This design was run with a modified .lib file in place of the original IHP SG13G2 PDK's. Gate delays, capacitances and power were changed (see the excerpt below), so these are not the results of the original IHP SG13G2. The PDK's .lef, .gds and wire RC files are unchanged.

--- src/rtl/alu_cmd_arbiter.sv ---
// alu_cmd_arbiter: round-robin front end that shares one ALU between two
// requesters. Only one operation is in flight; the ALU gets a one-cycle
// enable pulse. If the ALU has not answered after TIMEOUT wait cycles, the
// operation completes with an error response.
module alu_cmd_arbiter #(
    parameter int WIDTH   = 32,
    parameter int TIMEOUT = 16
) (
    input  logic             hclk_i,
    input  logic             hresetn_i,
    input  logic [1:0]       req_valid_i,
    output logic [1:0]       req_ready_o,
    input  logic [3:0]       req_opcode_i,
    input  logic [31:0]      req_opa_i,
    input  logic [31:0]      req_opb_i,
    output logic             rsp_valid_o,
    input  logic             rsp_ready_i,
    output logic             rsp_id_o,
    output logic [WIDTH-1:0] rsp_data_o,
    output logic             rsp_err_o,
    output logic             enable_o,
    output logic [1:0]       opcode_o,
    output logic [15:0]      operate_a_o,
    output logic [15:0]      operate_b_o,
    input  logic             alu_done_i,
    input  logic [WIDTH-1:0] alu_res_i
);

    typedef enum logic [1:0] {
        ST_IDLE  = 2'd0,
        ST_ISSUE = 2'd1,
        ST_WAIT  = 2'd2,
        ST_RESP  = 2'd3
    } state_t;

    // Last wait-count value before the operation is declared timed out.
    localparam logic [7:0] COUNT_LAST = 8'(TIMEOUT - 1);

    state_t            state_reg, state_next;
    logic              ptr_reg, ptr_next;
    logic [7:0]        count_reg, count_next;
    logic              gnt_id_reg, gnt_id_next;
    logic [1:0]        opcode_reg, opcode_next;
    logic [15:0]       opa_reg, opa_next;
    logic [15:0]       opb_reg, opb_next;
    logic [WIDTH-1:0]  data_reg, data_next;
    logic              err_reg, err_next;

    logic              grant_valid;
    logic              grant_id;

    // Per-requester views of the packed command buses.
    logic [1:0]        req_op [2];
    logic [15:0]       req_a  [2];
    logic [15:0]       req_b  [2];

    genvar gi;
    generate
        for (gi = 0; gi < 2; gi++) begin : g_unpack
            assign req_op[gi] = req_opcode_i[2*gi +: 2];
            assign req_a[gi]  = req_opa_i[16*gi +: 16];
            assign req_b[gi]  = req_opb_i[16*gi +: 16];
        end
    endgenerate

    // Round-robin choice: a lone requester always wins, a tie goes to the pointer.
    always_comb begin
        grant_valid = 1'b0;
        grant_id    = ptr_reg;
        case (req_valid_i)
            2'b01: begin
                grant_valid = 1'b1;
                grant_id    = 1'b0;
            end
            2'b10: begin
                grant_valid = 1'b1;
                grant_id    = 1'b1;
            end
            2'b11: begin
                grant_valid = 1'b1;
                grant_id    = ptr_reg;
            end
            default: begin
                grant_valid = 1'b0;
                grant_id    = ptr_reg;
            end
        endcase
    end

    // Accept only on the granted bit, only while idle and out of reset.
    always_comb begin
        req_ready_o = 2'b00;
        if (hresetn_i && (state_reg == ST_IDLE) && grant_valid) begin
            req_ready_o[grant_id] = 1'b1;
        end
    end

    // Next-state and datapath update for the IDLE/ISSUE/WAIT/RESP sequence.
    always_comb begin
        state_next  = state_reg;
        ptr_next    = ptr_reg;
        count_next  = count_reg;
        gnt_id_next = gnt_id_reg;
        opcode_next = opcode_reg;
        opa_next    = opa_reg;
        opb_next    = opb_reg;
        data_next   = data_reg;
        err_next    = err_reg;
        case (state_reg)
            ST_IDLE: begin
                if (grant_valid) begin
                    state_next  = ST_ISSUE;
                    gnt_id_next = grant_id;
                    opcode_next = req_op[grant_id];
                    opa_next    = req_a[grant_id];
                    opb_next    = req_b[grant_id];
                end
            end
            ST_ISSUE: begin
                count_next = 8'd0;
                state_next = ST_WAIT;
            end
            ST_WAIT: begin
                // A done arriving on the last allowed cycle still beats the timeout.
                if (alu_done_i) begin
                    data_next  = alu_res_i;
                    err_next   = 1'b0;
                    state_next = ST_RESP;
                end else if (count_reg == COUNT_LAST) begin
                    data_next  = '0;
                    err_next   = 1'b1;
                    state_next = ST_RESP;
                end else begin
                    count_next = count_reg + 8'd1;
                end
            end
            ST_RESP: begin
                if (rsp_ready_i) begin
                    state_next = ST_IDLE;
                    ptr_next   = ~gnt_id_reg;
                end
            end
            default: begin
                state_next = ST_IDLE;
            end
        endcase
    end

    // State and datapath registers; active-low reset abandons any operation.
    always_ff @(posedge hclk_i) begin
        if (!hresetn_i) begin
            state_reg  <= ST_IDLE;
            ptr_reg    <= 1'b0;
            count_reg  <= 8'd0;
            gnt_id_reg <= 1'b0;
            opcode_reg <= 2'd0;
            opa_reg    <= 16'd0;
            opb_reg    <= 16'd0;
            data_reg   <= '0;
            err_reg    <= 1'b0;
        end else begin
            state_reg  <= state_next;
            ptr_reg    <= ptr_next;
            count_reg  <= count_next;
            gnt_id_reg <= gnt_id_next;
            opcode_reg <= opcode_next;
            opa_reg    <= opa_next;
            opb_reg    <= opb_next;
            data_reg   <= data_next;
            err_reg    <= err_next;
        end
    end

    assign enable_o    = (state_reg == ST_ISSUE);
    assign rsp_valid_o = (state_reg == ST_RESP);
    assign rsp_id_o    = gnt_id_reg;
    assign rsp_data_o  = data_reg;
    assign rsp_err_o   = err_reg;
    assign opcode_o    = opcode_reg;
    assign operate_a_o = opa_reg;
    assign operate_b_o = opb_reg;

endmodule
--- config.mk ---
export PLATFORM = ihp-sg13g2
export DESIGN_NAME = alu_cmd_arbiter
export DESIGN_NICKNAME = d
export VERILOG_FILES = /design/src/rtl/alu_cmd_arbiter.sv
export SDC_FILE = /design/constraint.sdc
export NUM_CORES = 1
export LEC_CHECK = 0
export BUFFER_PORTS_ARGS = -buffer_cell sg13g2_buf_2
export CORE_MARGIN = 25
export CORE_UTILIZATION = 47
export DETAILED_ROUTE_END_ITERATION = 8
export LIB_FILES = /design/modified/sg13g2_stdcell_typ_1p20V_25C.lib
export PLACE_DENSITY = 0.85
export SLEW_MARGIN = 30
export SYNTH_ARGS = -nofsm -noshare
export SYNTH_HDL_FRONTEND = slang
export SYNTH_SLANG_ARGS = --single-unit
--- constraint.sdc ---
create_clock -name hclk_i -period 1.65 [get_ports hclk_i]
set_input_delay 0.33 -clock hclk_i [delete_from_list [all_inputs] [get_ports hclk_i]]
set_output_delay 0.33 -clock hclk_i [all_outputs]
set_load 0.01 [all_outputs]
--- ihp-sg13g2_excerpts/config.mk ---
# Some lines of ihp-sg13g2/config.mk
# A value set with ?= is a default, which the design's own settings replace.
export DONT_USE_CELLS += \
sg13g2_lgcp_1 \
sg13g2_sighold \
sg13g2_slgcp_1 \
sg13g2_dfrbp_2
export IO_PLACER_V ?= Metal2
export IO_PLACER_H ?= Metal3
export MIN_ROUTING_LAYER    ?= Metal2
export MAX_ROUTING_LAYER    ?= Metal5
--- ihp-sg13g2_excerpts/tech.lef ---
# Some lines of ihp-sg13g2/lef/sg13g2_tech.lef
LAYER Metal2
  TYPE ROUTING ;
  DIRECTION VERTICAL ;
  PITCH 0.48 ;
  WIDTH 0.20 ;
END Metal2
LAYER Metal3
  TYPE ROUTING ;
  DIRECTION HORIZONTAL ;
  PITCH 0.42 ;
  WIDTH 0.20 ;
END Metal3
LAYER Metal4
  TYPE ROUTING ;
  DIRECTION VERTICAL ;
  PITCH 0.48 ;
  WIDTH 0.20 ;
END Metal4
LAYER Metal5
  TYPE ROUTING ;
  DIRECTION HORIZONTAL ;
  PITCH 0.42 ;
  WIDTH 0.20 ;
END Metal5
# Some lines of ihp-sg13g2/lef/sg13g2_stdcell.lef
SITE CoreSite
  CLASS CORE ;
  SIZE 0.48 BY 3.78 ;
END CoreSite
--- ihp-sg13g2_excerpts/setRC.tcl ---
# Some lines of ihp-sg13g2/setRC.tcl
# kohm/um and pF/um, for estimates until the routed wires are extracted.
set_layer_rc -layer Metal2 -resistance 2.53519E-03 -capacitance 1.69121E-04
set_layer_rc -layer Metal3 -resistance 1.54329E-03 -capacitance 1.82832E-04
set_layer_rc -layer Metal4 -resistance 6.31424E-04 -capacitance 1.66454E-04
set_layer_rc -layer Metal5 -resistance 6.84051E-04 -capacitance 8.57431E-05
set_wire_rc -signal -resistance 2.07259E-03 -capacitance 1.73072E-04
set_wire_rc -clock -resistance 2.48603E-03 -capacitance 1.44812E-04
--- ihp-sg13g2_excerpts/modified/cells.lib ---
/* modified .lib: these are not the original PDK's values */
/* Excerpt of the modified library that the flow read. It holds, for a selection of cell families,
   the type with the most total area after synthesis (run 1). Some cells of the worst setup path
   after synthesis (run 1) are included. Delay tables are given for some arcs of that path, cut to
   the rows and columns near its slews and loads. Further tables are examples, with their first few
   index points only. Everything else is left out. */
/* /design/modified/sg13g2_stdcell_typ_1p20V_25C.lib (modified) */
library (sg13g2_stdcell_typ_1p20V_25C) {
  delay_model : table_lookup;
  capacitive_load_unit (1,pf);
  leakage_power_unit : "1pW";
  time_unit : "1ns";
  voltage_unit : "1V";
  nom_voltage : 1.2;
  power_lut_template (POWER_7x7ds1) {
    variable_1 : input_transition_time;
    variable_2 : total_output_net_capacitance;
  }
  lu_table_template (TIMING_DELAY_7x7ds1) {
    variable_1 : input_net_transition;
    variable_2 : total_output_net_capacitance;
  }
  power_lut_template (passive_POWER_7x1ds1) {
    variable_1 : input_transition_time;
  }
  cell (sg13g2_a21oi_1) {
    area : 9.072;
    cell_leakage_power : 97.3055;
    pin (Y) {
      direction : "output";
      function : "!((A1*A2)+B1)";
    }
    pin (A1) {
      direction : "input";
      capacitance : 0.00400851;
    }
    pin (A2) {
      direction : "input";
      capacitance : 0.00405582;
    }
    pin (B1) {
      direction : "input";
      capacitance : 0.00382813;
    }
  }
  cell (sg13g2_a21oi_2) {
    area : 14.5152;
    pin (Y) {
      direction : "output";
      function : "!((A1*A2)+B1)";
      timing () {
        related_pin : "A2";
        timing_sense : negative_unate;
        timing_type : combinational;
        cell_rise (TIMING_DELAY_7x7ds1) {
          index_1 ("0.0966, 0.174, 0.3294");
          index_2 ("0.001, 0.0468");
          values ( \
            "0.157097, 0.437712", \
            "0.18907, 0.493382", \
            "0.230086, 0.59172" \
          );
        }
      }
    }
    pin (A1) {
      direction : "input";
      capacitance : 0.00773134;
    }
    pin (A2) {
      direction : "input";
      capacitance : 0.00808677;
    }
    pin (B1) {
      direction : "input";
      capacitance : 0.00750135;
    }
  }
  cell (sg13g2_and3_1) {
    area : 12.7008;
    cell_leakage_power : 146.662;
    pin (X) {
      direction : "output";
      function : "(A*B*C)";
      timing () {
        related_pin : "A";
        timing_sense : positive_unate;
        timing_type : combinational;
        cell_rise (TIMING_DELAY_7x7ds1) {
          index_1 ("0.0186, 0.0966, 0.174");
          index_2 ("0.001, 0.0234");
          values ( \
            "0.160922, 0.296259", \
            "0.217843, 0.354094", \
            "0.25928, 0.398279" \
          );
        }
      }
    }
    pin (A) {
      direction : "input";
      capacitance : 0.00286536;
    }
    pin (B) {
      direction : "input";
      capacitance : 0.00284128;
    }
    pin (C) {
      direction : "input";
      capacitance : 0.0028504;
    }
  }
  cell (sg13g2_buf_8) {
    area : 23.5872;
    cell_leakage_power : 464.102;
    pin (X) {
      direction : "output";
      function : "A";
      timing () {
        related_pin : "A";
        timing_sense : positive_unate;
        timing_type : combinational;
        cell_rise (TIMING_DELAY_7x7ds1) {
          index_1 ("0.174, 0.3294, 0.6408");
          index_2 ("0.001, 0.1872, 0.312");
          values ( \
            "0.131286, 0.215624, 0.264047", \
            "0.170767, 0.260059, 0.308089", \
            "0.225201, 0.3251, 0.372351" \
          );
        }
      }
    }
    pin (A) {
      direction : "input";
      capacitance : 0.00899407;
    }
  }
  cell (sg13g2_dfrbpq_1) {
    area : 48.9888;
    cell_leakage_power : 382.887;
    pin (Q) {
      direction : "output";
      function : "IQ";
      timing () {
        related_pin : "CLK";
        timing_sense : non_unate;
        timing_type : rising_edge;
        cell_rise (TIMING_DELAY_7x7ds1) {
          index_1 ("0.0186, 0.0966, 0.174");
          index_2 ("0.001, 0.0234");
          values ( \
            "0.226652, 0.321256", \
            "0.28113, 0.376568", \
            "0.31835, 0.413612" \
          );
        }
      }
    }
    pin (CLK) {
      direction : "input";
      capacitance : 0.00351749;
      internal_power () {
        rise_power (passive_POWER_7x1ds1) {
          index_1 ("0.0186, 0.0966, 0.174");
          values ( \
            "0.0167911, 0.016204, 0.0162441" \
          );
        }
      }
    }
    pin (D) {
      direction : "input";
      capacitance : 0.00180292;
    }
    pin (RESET_B) {
      direction : "input";
      capacitance : 0.00646006;
    }
    ff (IQ,IQN) {
      clear : "RESET_B'";
      clocked_on : "CLK";
      next_state : "D";
    }
  }
  cell (sg13g2_inv_1) {
    area : 5.4432;
    cell_leakage_power : 54.8128;
    pin (Y) {
      direction : "output";
      function : "!(A)";
      timing () {
        related_pin : "A";
        timing_sense : negative_unate;
        timing_type : combinational;
        cell_rise (TIMING_DELAY_7x7ds1) {
          index_1 ("0.0186, 0.0966");
          index_2 ("0.001, 0.0234, 0.039");
          values ( \
            "0.027968, 0.11546, 0.174266", \
            "0.0541734, 0.173235, 0.234385" \
          );
        }
      }
    }
    pin (A) {
      direction : "input";
      capacitance : 0.00346961;
    }
  }
  cell (sg13g2_mux2_1) {
    area : 18.144;
    cell_leakage_power : 172.437;
    pin (X) {
      direction : "output";
      function : "(!S*A0)+(S*A1)";
      timing () {
        related_pin : "A0";
        timing_sense : positive_unate;
        timing_type : combinational;
        cell_rise (TIMING_DELAY_7x7ds1) {
          index_1 ("0.0186, 0.0966");
          index_2 ("0.001, 0.0234");
          values ( \
            "0.110423, 0.209128", \
            "0.16006, 0.25923" \
          );
        }
      }
    }
    pin (A0) {
      direction : "input";
      capacitance : 0.00344788;
    }
    pin (A1) {
      direction : "input";
      capacitance : 0.00357692;
    }
    pin (S) {
      direction : "input";
      capacitance : 0.00626238;
    }
  }
  cell (sg13g2_nand2b_1) {
    area : 9.072;
    cell_leakage_power : 109.325;
    pin (Y) {
      direction : "output";
      function : "!(!A_N*B)";
      timing () {
        related_pin : "A_N";
        timing_sense : positive_unate;
        timing_type : combinational;
        cell_fall (TIMING_DELAY_7x7ds1) {
          index_1 ("0.0186, 0.0966, 0.174");
          index_2 ("0.001, 0.0234, 0.039");
          values ( \
            "0.0839514, 0.212639, 0.298505", \
            "0.12711, 0.256593, 0.342665", \
            "0.153886, 0.283766, 0.369841" \
          );
        }
      }
    }
    pin (A_N) {
      direction : "input";
      capacitance : 0.00237671;
    }
    pin (B) {
      direction : "input";
      capacitance : 0.00320689;
    }
  }
  cell (sg13g2_nor2_1) {
    area : 7.2576;
    pin (Y) {
      direction : "output";
      function : "!(A+B)";
      timing () {
        related_pin : "A";
        timing_sense : negative_unate;
        timing_type : combinational;
        cell_fall (TIMING_DELAY_7x7ds1) {
          index_1 ("0.0186, 0.0966, 0.174");
          index_2 ("0.001, 0.0234");
          values ( \
            "0.0339484, 0.10349", \
            "0.0694395, 0.166383", \
            "0.0897924, 0.214171" \
          );
        }
      }
    }
    pin (A) {
      direction : "input";
      capacitance : 0.0031319;
    }
    pin (B) {
      direction : "input";
      capacitance : 0.00300663;
    }
  }
  cell (sg13g2_nor3_1) {
    area : 9.072;
    cell_leakage_power : 106.494;
    pin (Y) {
      direction : "output";
      function : "!(A+B+C)";
      internal_power () {
        related_pin : "C";
        rise_power (POWER_7x7ds1) {
          index_1 ("0.0186, 0.0966, 0.174");
          index_2 ("0.001, 0.0234");
          values ( \
            "0.00530801, 0.00589189", \
            "0.00506679, 0.00550854", \
            "0.00527723, 0.00540889" \
          );
        }
      }
    }
    pin (A) {
      direction : "input";
      capacitance : 0.00310131;
    }
    pin (B) {
      direction : "input";
      capacitance : 0.00311293;
    }
    pin (C) {
      direction : "input";
      capacitance : 0.00298572;
    }
  }
  cell (sg13g2_o21ai_1) {
    area : 9.072;
    cell_leakage_power : 79.7832;
    pin (Y) {
      direction : "output";
      function : "!((A1+A2)*B1)";
      timing () {
        related_pin : "A1";
        timing_sense : negative_unate;
        timing_type : combinational;
        cell_rise (TIMING_DELAY_7x7ds1) {
          index_1 ("0.0186, 0.0966, 0.174");
          index_2 ("0.001, 0.0234");
          values ( \
            "0.131678, 0.440545", \
            "0.187836, 0.504383", \
            "0.224351, 0.559017" \
          );
        }
      }
      internal_power () {
        related_pin : "B1";
        rise_power (POWER_7x7ds1) {
          index_1 ("0.0186, 0.0966");
          index_2 ("0.001, 0.0234, 0.039");
          values ( \
            "0.00246838, 0.00321691, 0.0032058", \
            "0.00224484, 0.0028729, 0.0029297" \
          );
        }
      }
    }
    pin (A1) {
      direction : "input";
      capacitance : 0.00448416;
    }
    pin (A2) {
      direction : "input";
      capacitance : 0.004443;
    }
    pin (B1) {
      direction : "input";
      capacitance : 0.00426881;
    }
  }
  cell (sg13g2_or2_1) {
    area : 9.072;
    cell_leakage_power : 135.576;
    pin (X) {
      direction : "output";
      function : "(A+B)";
      timing () {
        related_pin : "A";
        timing_sense : positive_unate;
        timing_type : combinational;
        cell_rise (TIMING_DELAY_7x7ds1) {
          index_1 ("0.0186, 0.0966");
          index_2 ("0.001, 0.0234, 0.039");
          values ( \
            "0.074404, 0.16149, 0.218822", \
            "0.12346, 0.211237, 0.268638" \
          );
        }
      }
    }
    pin (A) {
      direction : "input";
      capacitance : 0.002765;
    }
    pin (B) {
      direction : "input";
      capacitance : 0.00257277;
    }
  }
  cell (sg13g2_tiehi) {
    area : 7.2576;
    cell_leakage_power : 44.1302;
    pin (L_HI) {
      direction : "output";
      function : "1";
    }
  }
  cell (sg13g2_xnor2_1) {
    area : 14.5152;
    cell_leakage_power : 233.72;
    pin (Y) {
      direction : "output";
      function : "!(A^B)";
      timing () {
        related_pin : "A";
        timing_sense : non_unate;
        timing_type : combinational;
        cell_rise (TIMING_DELAY_7x7ds1) {
          index_1 ("0.0186, 0.0966, 0.174");
          index_2 ("0.001, 0.0234");
          values ( \
            "0.0984569, 0.337411", \
            "0.148307, 0.395635", \
            "0.179275, 0.445924" \
          );
        }
      }
    }
    pin (A) {
      direction : "input";
      capacitance : 0.0053407;
    }
    pin (B) {
      direction : "input";
      capacitance : 0.00483389;
    }
  }
}
Results with the modified .lib:
Word-level counts from Yosys, hierarchy flattened

Index checks and enable logic that the tools add are counted.

Register bits: 79
Output and inout port bits: 72
Word-level logic and storage cells: 65

Add/subtract/negate cells: 1
Order comparisons: 3
Equality and inequality tests: 12
Multiplexer cells: 26
Bitwise logic cells: 2
Reduce and logical (&&, ||, !) cells: 12

Operator list:

| kind                                                                    | count |
|---|---|
| 16-bit 2-to-1 mux                                                       | 6 |
| 32-bit 2-to-1 mux                                                       | 2 |
| 2-bit 2-to-1 mux                                                        | 8 |
| 8-bit 2-to-1 mux                                                        | 2 |
| 8-bit case mux with 2 select lines                                      | 1 |
| 8-bit by 1-bit adder with 8-bit output, second input constant           | 1 |
| 2-bit == test, second input constant                                    | 4 |
| 8-bit by 4-bit == test with 1-bit output, second input constant         | 1 |
| 2-bit case mux with 4 select lines                                      | 1 |
| 2-bit inequality test, second input constant                            | 3 |
| 2-bit AND reduction                                                     | 3 |
| 3-bit AND reduction                                                     | 2 |
| 2-bit by 1-bit == test with 1-bit output, second input constant         | 2 |
| 1-bit 2-to-1 mux                                                        | 4 |
| 2-bit nonzero test                                                      | 2 |
| 1-bit logical AND                                                       | 3 |
| 3-bit inequality test, second input constant                            | 1 |
| 3-bit OR reduction                                                      | 1 |
| 2-bit greater-or-equal comparator, second input constant                | 1 |
| 2-bit logical NOT                                                       | 1 |
| 1-bit by 2-bit < comparator with 1-bit output, second input constant    | 1 |
| 2-bit by 1-bit inequality test with 1-bit output, second input constant | 1 |
| 1-bit inverter with 2-bit output                                        | 1 |
| 1-bit case mux with 2 select lines                                      | 1 |
| other kinds (3)                                                         | 3 |

Longest topological paths before layout

Gate-level depths: netlist (run 1).

Depth after elaboration: 7
Mapped depth: 8

Worst setup path after synthesis (run 1)

No wires, ideal clock.

Kind: input to output
Start point: input port req_valid_i[1]
End point: output port req_ready_o[1]
Arrival: 1.166 ns
Required time: 1.320 ns
Slack: 0.154 ns
Stages: 4
Path buffers: 1
Cells stage by stage: nand2b_1 > a21oi_2 > buf_8 > nor2_1

Word-level cells in the longest chain between the ends: 7
Elaborated cells between the ends (all ways): 13
Those cells by class: order compare (2); eq/ne (3); mux (5); reduce/logical (3)

Ends and longest elaborated chain:

| what                                                                                                                            | line | source |
|---|---|---|
| from (decl)                                                                                                                     | 11   | `input logic [1:0] req_valid_i,` |
| 2-bit == test / 2-bit by 1-bit == test with 1-bit output (equally long branches)                                                | 70   | `case (req_valid_i)` |
| 1-bit case mux with 2 select lines                                                                                              | 70   |  |
| 1-bit by 2-bit < comparator with 1-bit output (implied by the code) / 1-bit greater-or-equal comparator (equally long branches) | 94   | `req_ready_o[grant_id] = 1'b1;` |
| 1-bit logical AND (implied by the code)                                                                                         | 94   |  |
| 1-bit 2-to-1 mux (implied by the code)                                                                                          | 94   |  |
| 1-bit demux with 1-bit select                                                                                                   | 94   |  |
| 2-bit 2-to-1 mux (*)                                                                                                            | 93   | `if (hresetn_i && (state_reg == ST_IDLE) && grant_valid) begin` |
| to (decl)                                                                                                                       | 12   | `output logic [1:0] req_ready_o,` |

Every way passes the cells marked *; elsewhere a longest branch is shown, timed or not.

Worst setup path after layout (run 1)

Start point: register state_reg[0]
End point: output port req_ready_o[0]

Word-level cells in the longest chain between the ends: 4

Ends and longest elaborated chain:

| what                            | line | source |
|---|---|---|
| from (decl)                     | 39   | `state_t state_reg, state_next;` |
| from (signal assigned)          | 162  | `state_reg <= state_next;` |
| 2-bit logical NOT               | 93   |  |
| 1-bit logical AND (2 in series) | 93   |  |
| 2-bit 2-to-1 mux                | 93   |  |

Every way passes these cells.

Use of the excerpt's cells after synthesis (run 1)

Cells by type:

| cell type        | count | total area (um^2) |
|---|---|---|
| dfrbpq_1         | 79    | 3870.1 |
| nor3_1           | 106   | 961.6 |
| o21ai_1          | 70    | 635.0 |
| and3_1           | 34    | 431.8 |
| nor2_1           | 48    | 348.4 |
| a21oi_1          | 35    | 317.5 |
| buf_8            | 11    | 259.5 |
| mux2_1           | 3     | 54.4 |
| nand2b_1         | 5     | 45.4 |
| a21oi_2          | 3     | 43.5 |
| xnor2_1          | 3     | 43.5 |
| inv_1            | 6     | 32.7 |
| or2_1            | 2     | 18.1 |
| tiehi            | 1     | 7.3 |
| other types (14) | 67    | 665.9 |
| all cells        | 473   | 7734.8 |

Cell delays on the worst setup path before layout (run 1)

No wires, ideal clock.

Kind: input to output
Arrival at the input port: 0.3300 ns

Arc by arc:

| cell type | pins     | edge in and out | slew at the input (ns) | fanout | load capacitance (pF) | arc delay (ns) |
|---|---|---|---|---|---|---|
| nand2b_1  | A_N -> Y | fall -> fall    | 0.0000                 | 2      | 0.0116                | 0.1347 |
| a21oi_2   | A2 -> Y  | fall -> rise    | 0.1070                 | 8      | 0.0430                | 0.4213 |
| buf_8     | A -> X   | rise -> rise    | 0.4058                 | 10     | 0.0310                | 0.1990 |
| nor2_1    | A -> Y   | rise -> fall    | 0.0506                 | 1      | 0.0100                | 0.0810 |

Arrival: 1.1659 ns
Required time: 1.3200 ns
Slack: 0.1541 ns

Results with the modified .lib:
==> out/summary.txt, run 1 <==
Clock transition at path regs: 40 ps
Main combinational cell family by area after synthesis: simple AND/OR/NAND/NOR gates
Post-Syn Area: 7735 um^2
Fin cells: 830
Synthesized area per cell: 16.35 um^2
PD cells: 601.2 nW/um^2
Worst-Margin Slew: 293.2 ps
Hold crit path type: in2reg
CP Class: reg2out
Sink Count: 79
Final hold vios: 0
Worst Path Required: 1320 ps
CTS tree: built
Die ar.: 31790 um^2
1st-pass router iterations: 4
Post-route ant nets: 0
Violated checks: fanout limit, setup timing
CP max FO: 2
Final WS setup: -101.3 ps
Routed length on Metal3: 10210 um
Initial antenna violation count: 0
Via density per instance: 5.430
Routed wire per std cell: 26.23 um
Count of cell types in the netlist: 28
Most Frequent Cell on Critical Path: buf_2
Wire length on Metal2: 11030 um
Min Clock Period, post-route: 1751 ps
Initial cell density of the core: 48.56%
Final setup fails: 8
Ys Warns: 1
Global-route wire length before repair: 31820 um
Largest net degree at the start of global routing: 17
Clk root buf: buf_4
Mux contribution to synthesized area: 0.7037%
CP Launch Type: flop
Compound-Gate Fraction of Synth Area: 13.04%
Total grt overflow: 0
Metal4 wirelength from detailed routing: 528 um
Area of the multi-input gates: 3384 um^2
Max-fanout violation count: 1
Top-Level Pins: 178
Nets: 937
CP Cell Sequence: buf_2 -> or2_1 -> nor2_2 -> buf_2 -> nand2_2 -> nor2_2 -> buf_2
P&R area growth vs syn: 45.53%
Max Root-Sink Buffers: 2
Cell Rows: 33
Number of fill cells: 754
Fmax: 571.0 MHz
Max_slew headroom: 88.31%
Most common cell after layout, fill and taps aside: buf_2
Clock Latency Late Sink: 380 ps
Arrival time worst endpoint: 1420 ps
TritonCTS buffer count: 17
Iteration-0 DRC Markers: 224
Dpl cells: 785
Hold buffer count at CTS: 0
DRC violations left: 0
WP buf/inv: 3
Slowest stage cell, crit path: dfrbpq_2
TAP cells: 0
Ant. Diodes: 0
Post-Route WL: 21770 um
Overall routing resource usage: 8.940%
Pleak: 284.1 nW
Number of buffers added on ports: 177
XOR/XNOR Fraction of Synth Area: 0.5630%
# H-tree levels: 4
Status: finished with violations
Most frequent cells in the layout: buf_2 (202), nor3_1 (93), buf_1 (81)
Final Cycle Share: 106.1%
RSZ-0062 raised after global routing: yes
Clock skew: 3.316 ps
Peak supply drop: 0.007399 V
Core Region: 15930 um^2
Largest delay share family, worst path: simple AND/OR/NAND/NOR gates
Largest stage delay, worst path: 280 ps
Synth Instances: 473
Vias in the first global route: 4685
Post-synthesis register bit count: 79
Max-slew violations: 0
Share of layout cells above drive strength 1: 34.46%
Max reg flops: 32
GPL Wtd Cong: 0.6017
Simple-gate area share of the yosys netlist: 27.02%
Die Ht: 178.3 um
Die extent in x: 178.3 um
HPWL after detailed placement: 17540 um
Max_cap viols: 0
FF+latch area: 3876 um^2
Sequential share of the synthesized area: 50.04%
Via count: 4507
Crit. End Element: output pin
Fin util: 70.68%
## cell usage after synthesis
master    count  share of area, %
nand3_1       5              0.59
buf_2        15               1.8
nand2b_1      5              0.59
nor4_1        4              0.56
nand3b_1      2              0.33
dfrbpq_1     79                50
nor3_2        1              0.21
nor3_1      106                12
and2_1        2              0.23
a21oi_1      35               4.1
nand2_1       6              0.56
o21ai_1      70               8.2
nor2_1       48               4.5
nor2b_1       5              0.59
a21oi_2       3              0.56
inv_1         6              0.42
buf_8        11               3.4
or2_1         2              0.23
xnor2_1       3              0.56
and3_1       34               5.6
buf_1        14               1.3
mux2_1        3              0.70
or4_1         1              0.19
tiehi         1             0.094
nand4_1       1              0.14
a21o_1        1              0.16
nor4_2        1              0.28
buf_4         9               1.7
## worst paths after layout
| path | slack, ps | from | cells past startpoint | endpoint |
|---|---|---|---|---|
| worst max-delay path | -100 | state_reg[0]$_SDFFE_PN0P_ | 7 | req_ready_o[0] |
| worst min-delay path | 280 | req_opb_i[7] | 3 | operate_b_o[7]$_SDFFE_PN0P_ |
| worst min register to register | 500 | rsp_err_o$_SDFFE_PN0P_ | 2 | rsp_err_o$_SDFFE_PN0P_ |
| worst max register to register | -10 | state_reg[1]$_SDFFE_PN0P_ | 6 | rsp_data_o[19]$_SDFFE_PN0P_ |
## timing repair
action,4_1_cts,5_1_grt
setup endpoints to repair,23,69
hold endpoints to repair,0,0
pin swaps,6,36
setup buffers,12,19
resized for setup,15,49
## cell families after synthesis
| logic type | Yosys count |
|---|---|
| AND/OR/NAND/NOR | 223 |
| AO/OA/AOI/OAI | 109 |
| flip-flops | 79 |
| buffers and inverters | 55 |
| XOR/XNOR | 3 |
| multiplexers | 3 |
| other | 1 |
## metal layers
metal	up-vias	track usage [%]	share of wire (%)
Metal2	2035	21.36	51
Metal3	102	15.07	47
Metal4	0	0	2.4
Metal1	2370	-	-
Metal5	-	0	0
## through the flow
step           total power [mW]  instance area (um^2)  setup TNS [ps]  hold slack [ps]  worst slack (ps)
2_1_floorplan             4.867                  8301               0            466.3             154.1
3_3_place_gp              5.247                 10330          -88.45            448.1            -10.53
3_5_place_dp              5.278                 10330           -1931            478.2            -128.3
4_1_cts                   6.698                 10860          -699.2            260.2            -110.1
5_1_grt                   6.958                 11260           -3020            263.8            -214.1
6_report                  6.768                 11260          -213.7            284.2            -101.3
## worst min-delay path, delay by kind of cell
kind | cells | cell delay [ps]
AND/OR/NAND/NOR | 2 | 170
buffers and inverters | 1 | 60
## where the power goes
group	total [mW]	internal (mW)	switching, mW
clock network	1.41	0.848	0.562
logic	1.06	0.557	0.502
registers	4.30	4.23	0.0648
total	6.77	5.64	1.13
## area by class of cell
cell class / instances / area share (%)
Clock buffer: 17 / 3.482
Clock inverter: 1 / 0.04836
Inverter: 6 / 0.2901
Multi-Input combinational cell: 338 / 30.06
Sequential cell: 79 / 34.43
Tie cell: 79 / 5.094
Timing Repair Buffer: 310 / 26.60
Note: power is estimated with default switching activity, not from simulation.
==> inputs of run 2 (changes only) <==
Settings changed: BUFFER_PORTS_ARGS -buffer_cell sg13g2_buf_2 to default, DONT_BUFFER_PORTS from default to 1, PLACE_DENSITY 0.85 to 0.72, SETUP_SLACK_MARGIN from default to 0.1.
Results with the modified .lib:
==> out/summary.txt, run 2 (synthesis gave the netlist of run 1 again) <==
Routed length on Metal3: 9643 um (-5.5%)
Final hold vios: 0 (unchanged)
Worst reg-to-reg path cell count: 7 (+1)
Worst-Margin Slew: 348.6 ps (+55.41 ps)
Via density per instance: 6.283 (+16%)
GPL Wtd Cong: 0.5747 (-4.5%)
CTS tree: built
# H-tree levels: 4 (unchanged)
TAP cells: 0 (unchanged)
Crit. End Element: flop
Die Ht: 178.3 um (unchanged)
RSZ-0062 raised after global routing: yes
Hold Crit Depth: 1 (-2)
Core Region: 15930 um^2 (unchanged)
Ant. Diodes: 0 (unchanged)
Max Root-Sink Buffers: 2 (unchanged)
Top-Level Pins: 178 (unchanged)
DRC violations left: 0 (unchanged)
Nets: 749 (-20%)
Clock transition at path regs: 40 ps (about the same)
1st-pass router iterations: 4 (unchanged)
Iteration-0 DRC Markers: 271 (+21%)
TritonCTS buffer count: 17 (unchanged)
Die extent in x: 178.3 um (unchanged)
Post-route ant nets: 0 (unchanged)
Hold crit path type: in2reg
HPWL after detailed placement: 14650 um (-16%)
Pleak: 317.3 nW (+12%)
Global-route wire length before repair: 27190 um (-15%)
P&R area growth vs syn: 40.42%
Max-slew violations: 0 (unchanged)
Fin cells: 642 (-23%)
Die ar.: 31790 um^2 (unchanged)
Initial antenna violation count: 0 (unchanged)
Min Clock Period, post-route: 1638 ps (-112.8 ps)
Arrival time worst endpoint: 1800 ps (+380 ps)
Total negative slack: 0 ps (+213.7 ps)
Clock skew: 5.870 ps (+2.554 ps)
Power, Total: 6.866 mW (+1.4%)
Peak supply drop: 0.01031 V (+39%)
Most common cell after layout, fill and taps aside: tiehi
Final WS setup: 11.59 ps (+112.8 ps)
Metal4 wirelength from detailed routing: 707 um (+34%)
Max-fanout violation count: 1 (unchanged)
Fmax: 610.3 MHz (+6.9%)
Via count: 4034 (-10%)
Max_slew headroom: 86.10% (-2.2 points)
Clock Latency Late Sink: 380 ps (about the same)
Total grt overflow: 0 (unchanged)
Clk root buf: buf_4
CP Launch Type: flop
Max_cap viols: 0 (unchanged)
CP Class: reg2reg
Max reg flops: 32 (unchanged)
Final Cycle Share: 99.30% (-6.8 points)
Cell Rows: 33 (unchanged)
Status: finished with violations
Post-Route WL: 21340 um (-2.0%)
Hold buffer count at CTS: 0 (unchanged)
Final setup fails: 0 (-8)
Dpl cells: 586 (-25%)
Wire length on Metal2: 10990 um (-0.43%)
Vias in the first global route: 3838 (-18%)
Overall routing resource usage: 7.734% (-1.2 points)
CP max FO: 8 (+6)
Worst Path Required: 1810 ps (+490 ps)
Routed wire per std cell: 33.24 um (+27%)
Number of buffers added on ports: 0 (-100%)
Violated checks: fanout limit
Setup WS pre-CTS: 7.940 ps (+136.2 ps)
Most frequent cells in the layout: tiehi (79), nor3_2 (75), dfrbpq_1 (72)
Sink Count: 79 (unchanged)
PD cells: 632.1 nW/um^2 (+5.1%)
Largest net degree at the start of global routing: 77 (+60)
Initial cell density of the core: 48.56% (unchanged)
Share of layout cells above drive strength 1: 30.22% (-4.2 points)
run 2: cell count changes in the layout (fill, tap and decap cells not counted), moves of 14 or more:
| cell | previous run | this run |
|---|---|---|
| a21oi_2 | 10 | 24 |
| nor3_2 | 14 | 75 |
| a21oi_1 | 28 | 14 |
| buf_1 | 81 | 62 |
| nor3_1 | 93 | 32 |
| buf_2 | 202 | 15 |
| buf_16 | 0 | 21 |
run 2: area by class of cell:
class	instances	area (um^2)
Multi-Input combinational cell	338	3897
Sequential cell	79	3883
Clock buffer	17	391.9
Timing Repair Buffer	122	2077
Fill cell	690	5066
Tie cell	79	573.4
Inverter	6	32.66
Clock inverter	1	5.443
run 2: repair_timing:
action | 4_1_cts | 5_1_grt
setup buffers | 11 | 27
endpoints found under the setup margin | 37 | 77
pin swaps | 14 | 86
gates resized for setup | 33 | 185
gates cloned | 0 | 0
run 2: power by group:
part | switching [mW] | internal [mW] | total (mW)
Combinational | 0.460 | 0.644 | 1.10
Sequential | 0.129 | 4.24 | 4.37
Clock | 0.546 | 0.847 | 1.39
run 2: final timing paths:
path	start	endpoint	slack, ps
max reg2reg	state_reg[0]$_SDFFE_PN0P_	rsp_data_o[21]$_SDFFE_PN0P_	10
min reg2reg	rsp_err_o$_SDFFE_PN0P_	rsp_err_o$_SDFFE_PN0P_	530
max	state_reg[0]$_SDFFE_PN0P_	rsp_data_o[21]$_SDFFE_PN0P_	10
min	hresetn_i	state_reg[1]$_SDFFE_PN0P_	130
run 2: stage by stage:
step	hold WS [ps]	instance area (um^2)	util, %
after global routing	145.2	10860	68.19
after CTS	169.8	9063	56.90
after global placement	514.0	8408	52.79
after floorplan	466.3	8301	-
after detailed placement	525.6	8408	52.79
final	132.4	10860	68.19
run 2: layer usage:
| metal | vias up | GRT usage [%] | part of all wire, % |
|---|---|---|---|
| Metal1 | 2001 | - | - |
| Metal2 | 1905 | 17.79 | 51 |
| Metal3 | 128 | 13.56 | 45 |
| Metal4 | 0 | 0 | 3.3 |
| Metal5 | - | 0 | 0 |
run 2: critical path, stage by stage (launching register included):
cell and delay (ps):
dfrbpq_2 280, buf_1 90, nor2b_2 80, buf_8 140
buf_8 100, and3_1 240, o21ai_1 280, a21oi_2 200
==> inputs of run 3 (changes only) <==
Settings changed: ABC_AREA from default to 1.
Results with the modified .lib:
==> out/summary.txt, run 3 <==
Sink Count: 79 (unchanged)
Pleak: 354.6 nW (+12%)
CTS tree: built
TAP cells: 0 (unchanged)
Power, Total: 6.425 mW (-6.4%)
Placed Area: 8504 um^2 (+1.1%)
# H-tree levels: 4 (unchanged)
Post-route ant nets: 0 (unchanged)
Metal4 wirelength from detailed routing: 353 um (-50%)
Global-route wire length before repair: 25600 um (-5.9%)
Post-synthesis register bit count: 79 (unchanged)
Final WS setup: -12.83 ps (-24.41 ps)
Core Region: 15990 um^2 (+0.38%)
Clock skew: 10.03 ps (+4.159 ps)
Flop-to-flop setup slack: 30 ps (+20 ps)
Clock transition at path regs: 40 ps (about the same)
Number of buffers added on ports: 0 (unchanged)
CP Cell Sequence: nor2_2 -> nor2b_1 -> buf_2 -> nand2_2 -> buf_1 -> nor2b_2
Largest net degree at the start of global routing: 77 (unchanged)
R2R Path Start: state_reg[0]$_SDFFE_PN0P_
HPWL after detailed placement: 14610 um (-0.28%)
Top-Level Pins: 178 (unchanged)
Routed wire per std cell: 25.47 um (-23%)
RSZ-0062 raised after global routing: yes
Top cells by instance count after synthesis: nand2_1 (192), inv_1 (87), dfrbpq_1 (79)
Ys flop type: dfrbpq_1
Final hold vios: 0 (unchanged)
Worst reg2reg endpoint: operate_b_o[1]$_SDFFE_PN0P_
PD cells: 678.4 nW/um^2 (+7.3%)
Die Ht: 178.7 um (+0.25%)
Final Cycle Share: 100.8% (+1.5 points)
Share of layout cells above drive strength 1: 16.22% (-14 points)
Peak supply drop: 0.006099 V (-41%)
Arrival time worst endpoint: 1330 ps (-470 ps)
Most common cell after layout, fill and taps aside: nand2_1
Largest stage delay, worst path: 280 ps (about the same)
Synth Instances: 586 (+24%)
Nets: 822 (+9.7%)
Synth top area share: 49.69% (-0.35 points)
Ant. Diodes: 0 (unchanged)
Fin area: 9471 um^2 (-13%)
Top-count cell post-synth: nand2_1
Max-slew violations: 0 (unchanged)
Vias in the first global route: 3530 (-8.0%)
Violated checks: fanout limit, setup timing
Post-synth top area cell: dfrbpq_1
Worst Path Required: 1320 ps (-490 ps)
Max reg flops: 32 (unchanged)
Ranking of synthesized cells by area: dfrbpq_1 (50%), nand2_1 (18%), inv_1 (6.1%)
Fmax: 601.4 MHz (-1.5%)
Post-Syn Area: 7789 um^2 (+0.70%)
Fin util: 59.24% (-8.9 points)
Clock Latency Late Sink: 390 ps (about the same)
Total negative slack: -21.73 ps (-21.73 ps)
Total grt overflow: 0 (unchanged)
P&R area growth vs syn: 21.59%
Initial antenna violation count: 0 (unchanged)
Worst reg-to-reg path cell count: 8 (+1)
Hold Crit Depth: 2 (+1)
Max Root-Sink Buffers: 2 (unchanged)
Max-fanout violation count: 1 (unchanged)
Crit. End Element: output pin
Sequential share of the synthesized area: 49.69% (-0.35 points)
Via count: 3706 (-8.1%)
Count of cell types in the netlist: 22 (-21%)
Cell Rows: 33 (unchanged)
Setup WS pre-CTS: 37.46 ps (+29.52 ps)
CP max FO: 2 (-6)
Hold buffer count at CTS: 0 (unchanged)
Max_cap viols: 0 (unchanged)
Post-Route WL: 18210 um (-15%)
Ys Warns: 1 (unchanged)
Status: finished with violations
Die extent in x: 178.7 um (+0.25%)
TritonCTS buffer count: 17 (unchanged)
Clk root buf: buf_4
DRC violations left: 0 (unchanged)
GPL Wtd Cong: 0.6168 (+7.3%)
Die ar.: 31950 um^2 (+0.51%)
Slowest stage cell, crit path: dfrbpq_2
Final setup fails: 2 (+2)
Hold Path End: count_reg[4]$_SDFFE_PN0P_
Overall routing resource usage: 7.488% (-0.25 points)
Most frequent cells in the layout: nand2_1 (164), inv_1 (87), tiehi (79)
Min Clock Period, post-route: 1663 ps (+24.41 ps)
Worst-Margin Slew: 227.2 ps (-121.5 ps)
CP Launch Type: flop
Via density per instance: 5.183 (-18%)
Max_slew headroom: 90.94% (+4.8 points)
Initial cell density of the core: 48.72% (+0.16 points)
Synthesized area per cell: 13.29 um^2 (-19%)
Routed length on Metal3: 8278 um (-14%)
Wire length on Metal2: 9578 um (-13%)
Hold crit path type: in2reg
Hold Startpoint: hresetn_i
CP Class: reg2out
1st-pass router iterations: 4 (unchanged)
Iteration-0 DRC Markers: 197 (-27%)
[run 3: cell types whose count changed in the layout (fill, tap and decap cells not counted), sizes merged, moves of 9 or more]
cell / before / now
nor3: 107 / 41
and3: 34 / 0
nor2: 48 / 57
nor2b: 5 / 38
a21oi: 38 / 0
nand2: 6 / 197
o21ai: 70 / 35
inv: 7 / 94
buf: 139 / 82
[run 3: stage by stage]
step	hold WS, ps	std cells
after global placement	462.0	679
final	89.90	715
after detailed placement	458.6	679
after CTS	121.4	707
after global routing	132.9	715
after floorplan	440.5	664
[run 3: repair_timing]
action | in CTS | in global routing
setup buffers | 10 | 8
setup endpoints to repair | 41 | 81
pin swaps | 7 | 13
resized for setup | 27 | 60
[run 3: cell families after synthesis]
| kind of cell | after synthesis | synth area share [%] |
|---|---|---|
| AOI/OAI and AO/OA | 35 | 4.076 |
| buffers and inverters | 125 | 11.13 |
| DFF | 79 | 49.69 |
| other | 1 | 0.09317 |
| and+or+nand+nor | 346 | 35.01 |
[run 3: layout make-up]
type                    instances  area [um^2]
clock buffers                  17        391.9
multi-input cells             381         3211
tie cells                      79        573.4
fillers                       857         6516
repair buffers                 65        878.2
clock inverters                 1        5.443
inverters                      93        529.8
flip-flops and latches         79         3881
[run 3: power by group]
part	switching (mW)	internal (mW)
combinational	0.309	0.348
clock	0.550	0.848
sequential	0.129	4.24
[run 3: worst max-delay path by stage]
stage	slack, ps	to	start
2_1_floorplan	180	req_ready_o[0]	req_valid_i[1]
3_3_place_gp	70	operate_a_o[9]$_SDFFE_PN0P_	state_reg[1]$_SDFFE_PN0P_
3_5_place_dp	40	operate_a_o[12]$_SDFFE_PN0P_	state_reg[1]$_SDFFE_PN0P_
4_1_cts	-20	req_ready_o[1]	state_reg[0]$_SDFFE_PN0P_
5_1_grt	-140	req_ready_o[1]	state_reg[0]$_SDFFE_PN0P_
6_report	-10	req_ready_o[0]	state_reg[0]$_SDFFE_PN0P_
[run 3: critical path: cells and delay by family (launching register included)]
family / cells / cell delay (ps)
buffers and inverters: 2 / 220
DFF: 1 / 280
and+or+nand+nor: 4 / 450
[run 3: per-layer routing]
| metal | share of wire (%) | GRT usage [%] |
|---|---|---|
| Metal4 | 1.9 | 0 |
| Metal2 | 53 | 18.43 |
| Metal5 | 0 | 0 |
| Metal3 | 45 | 12.19 |
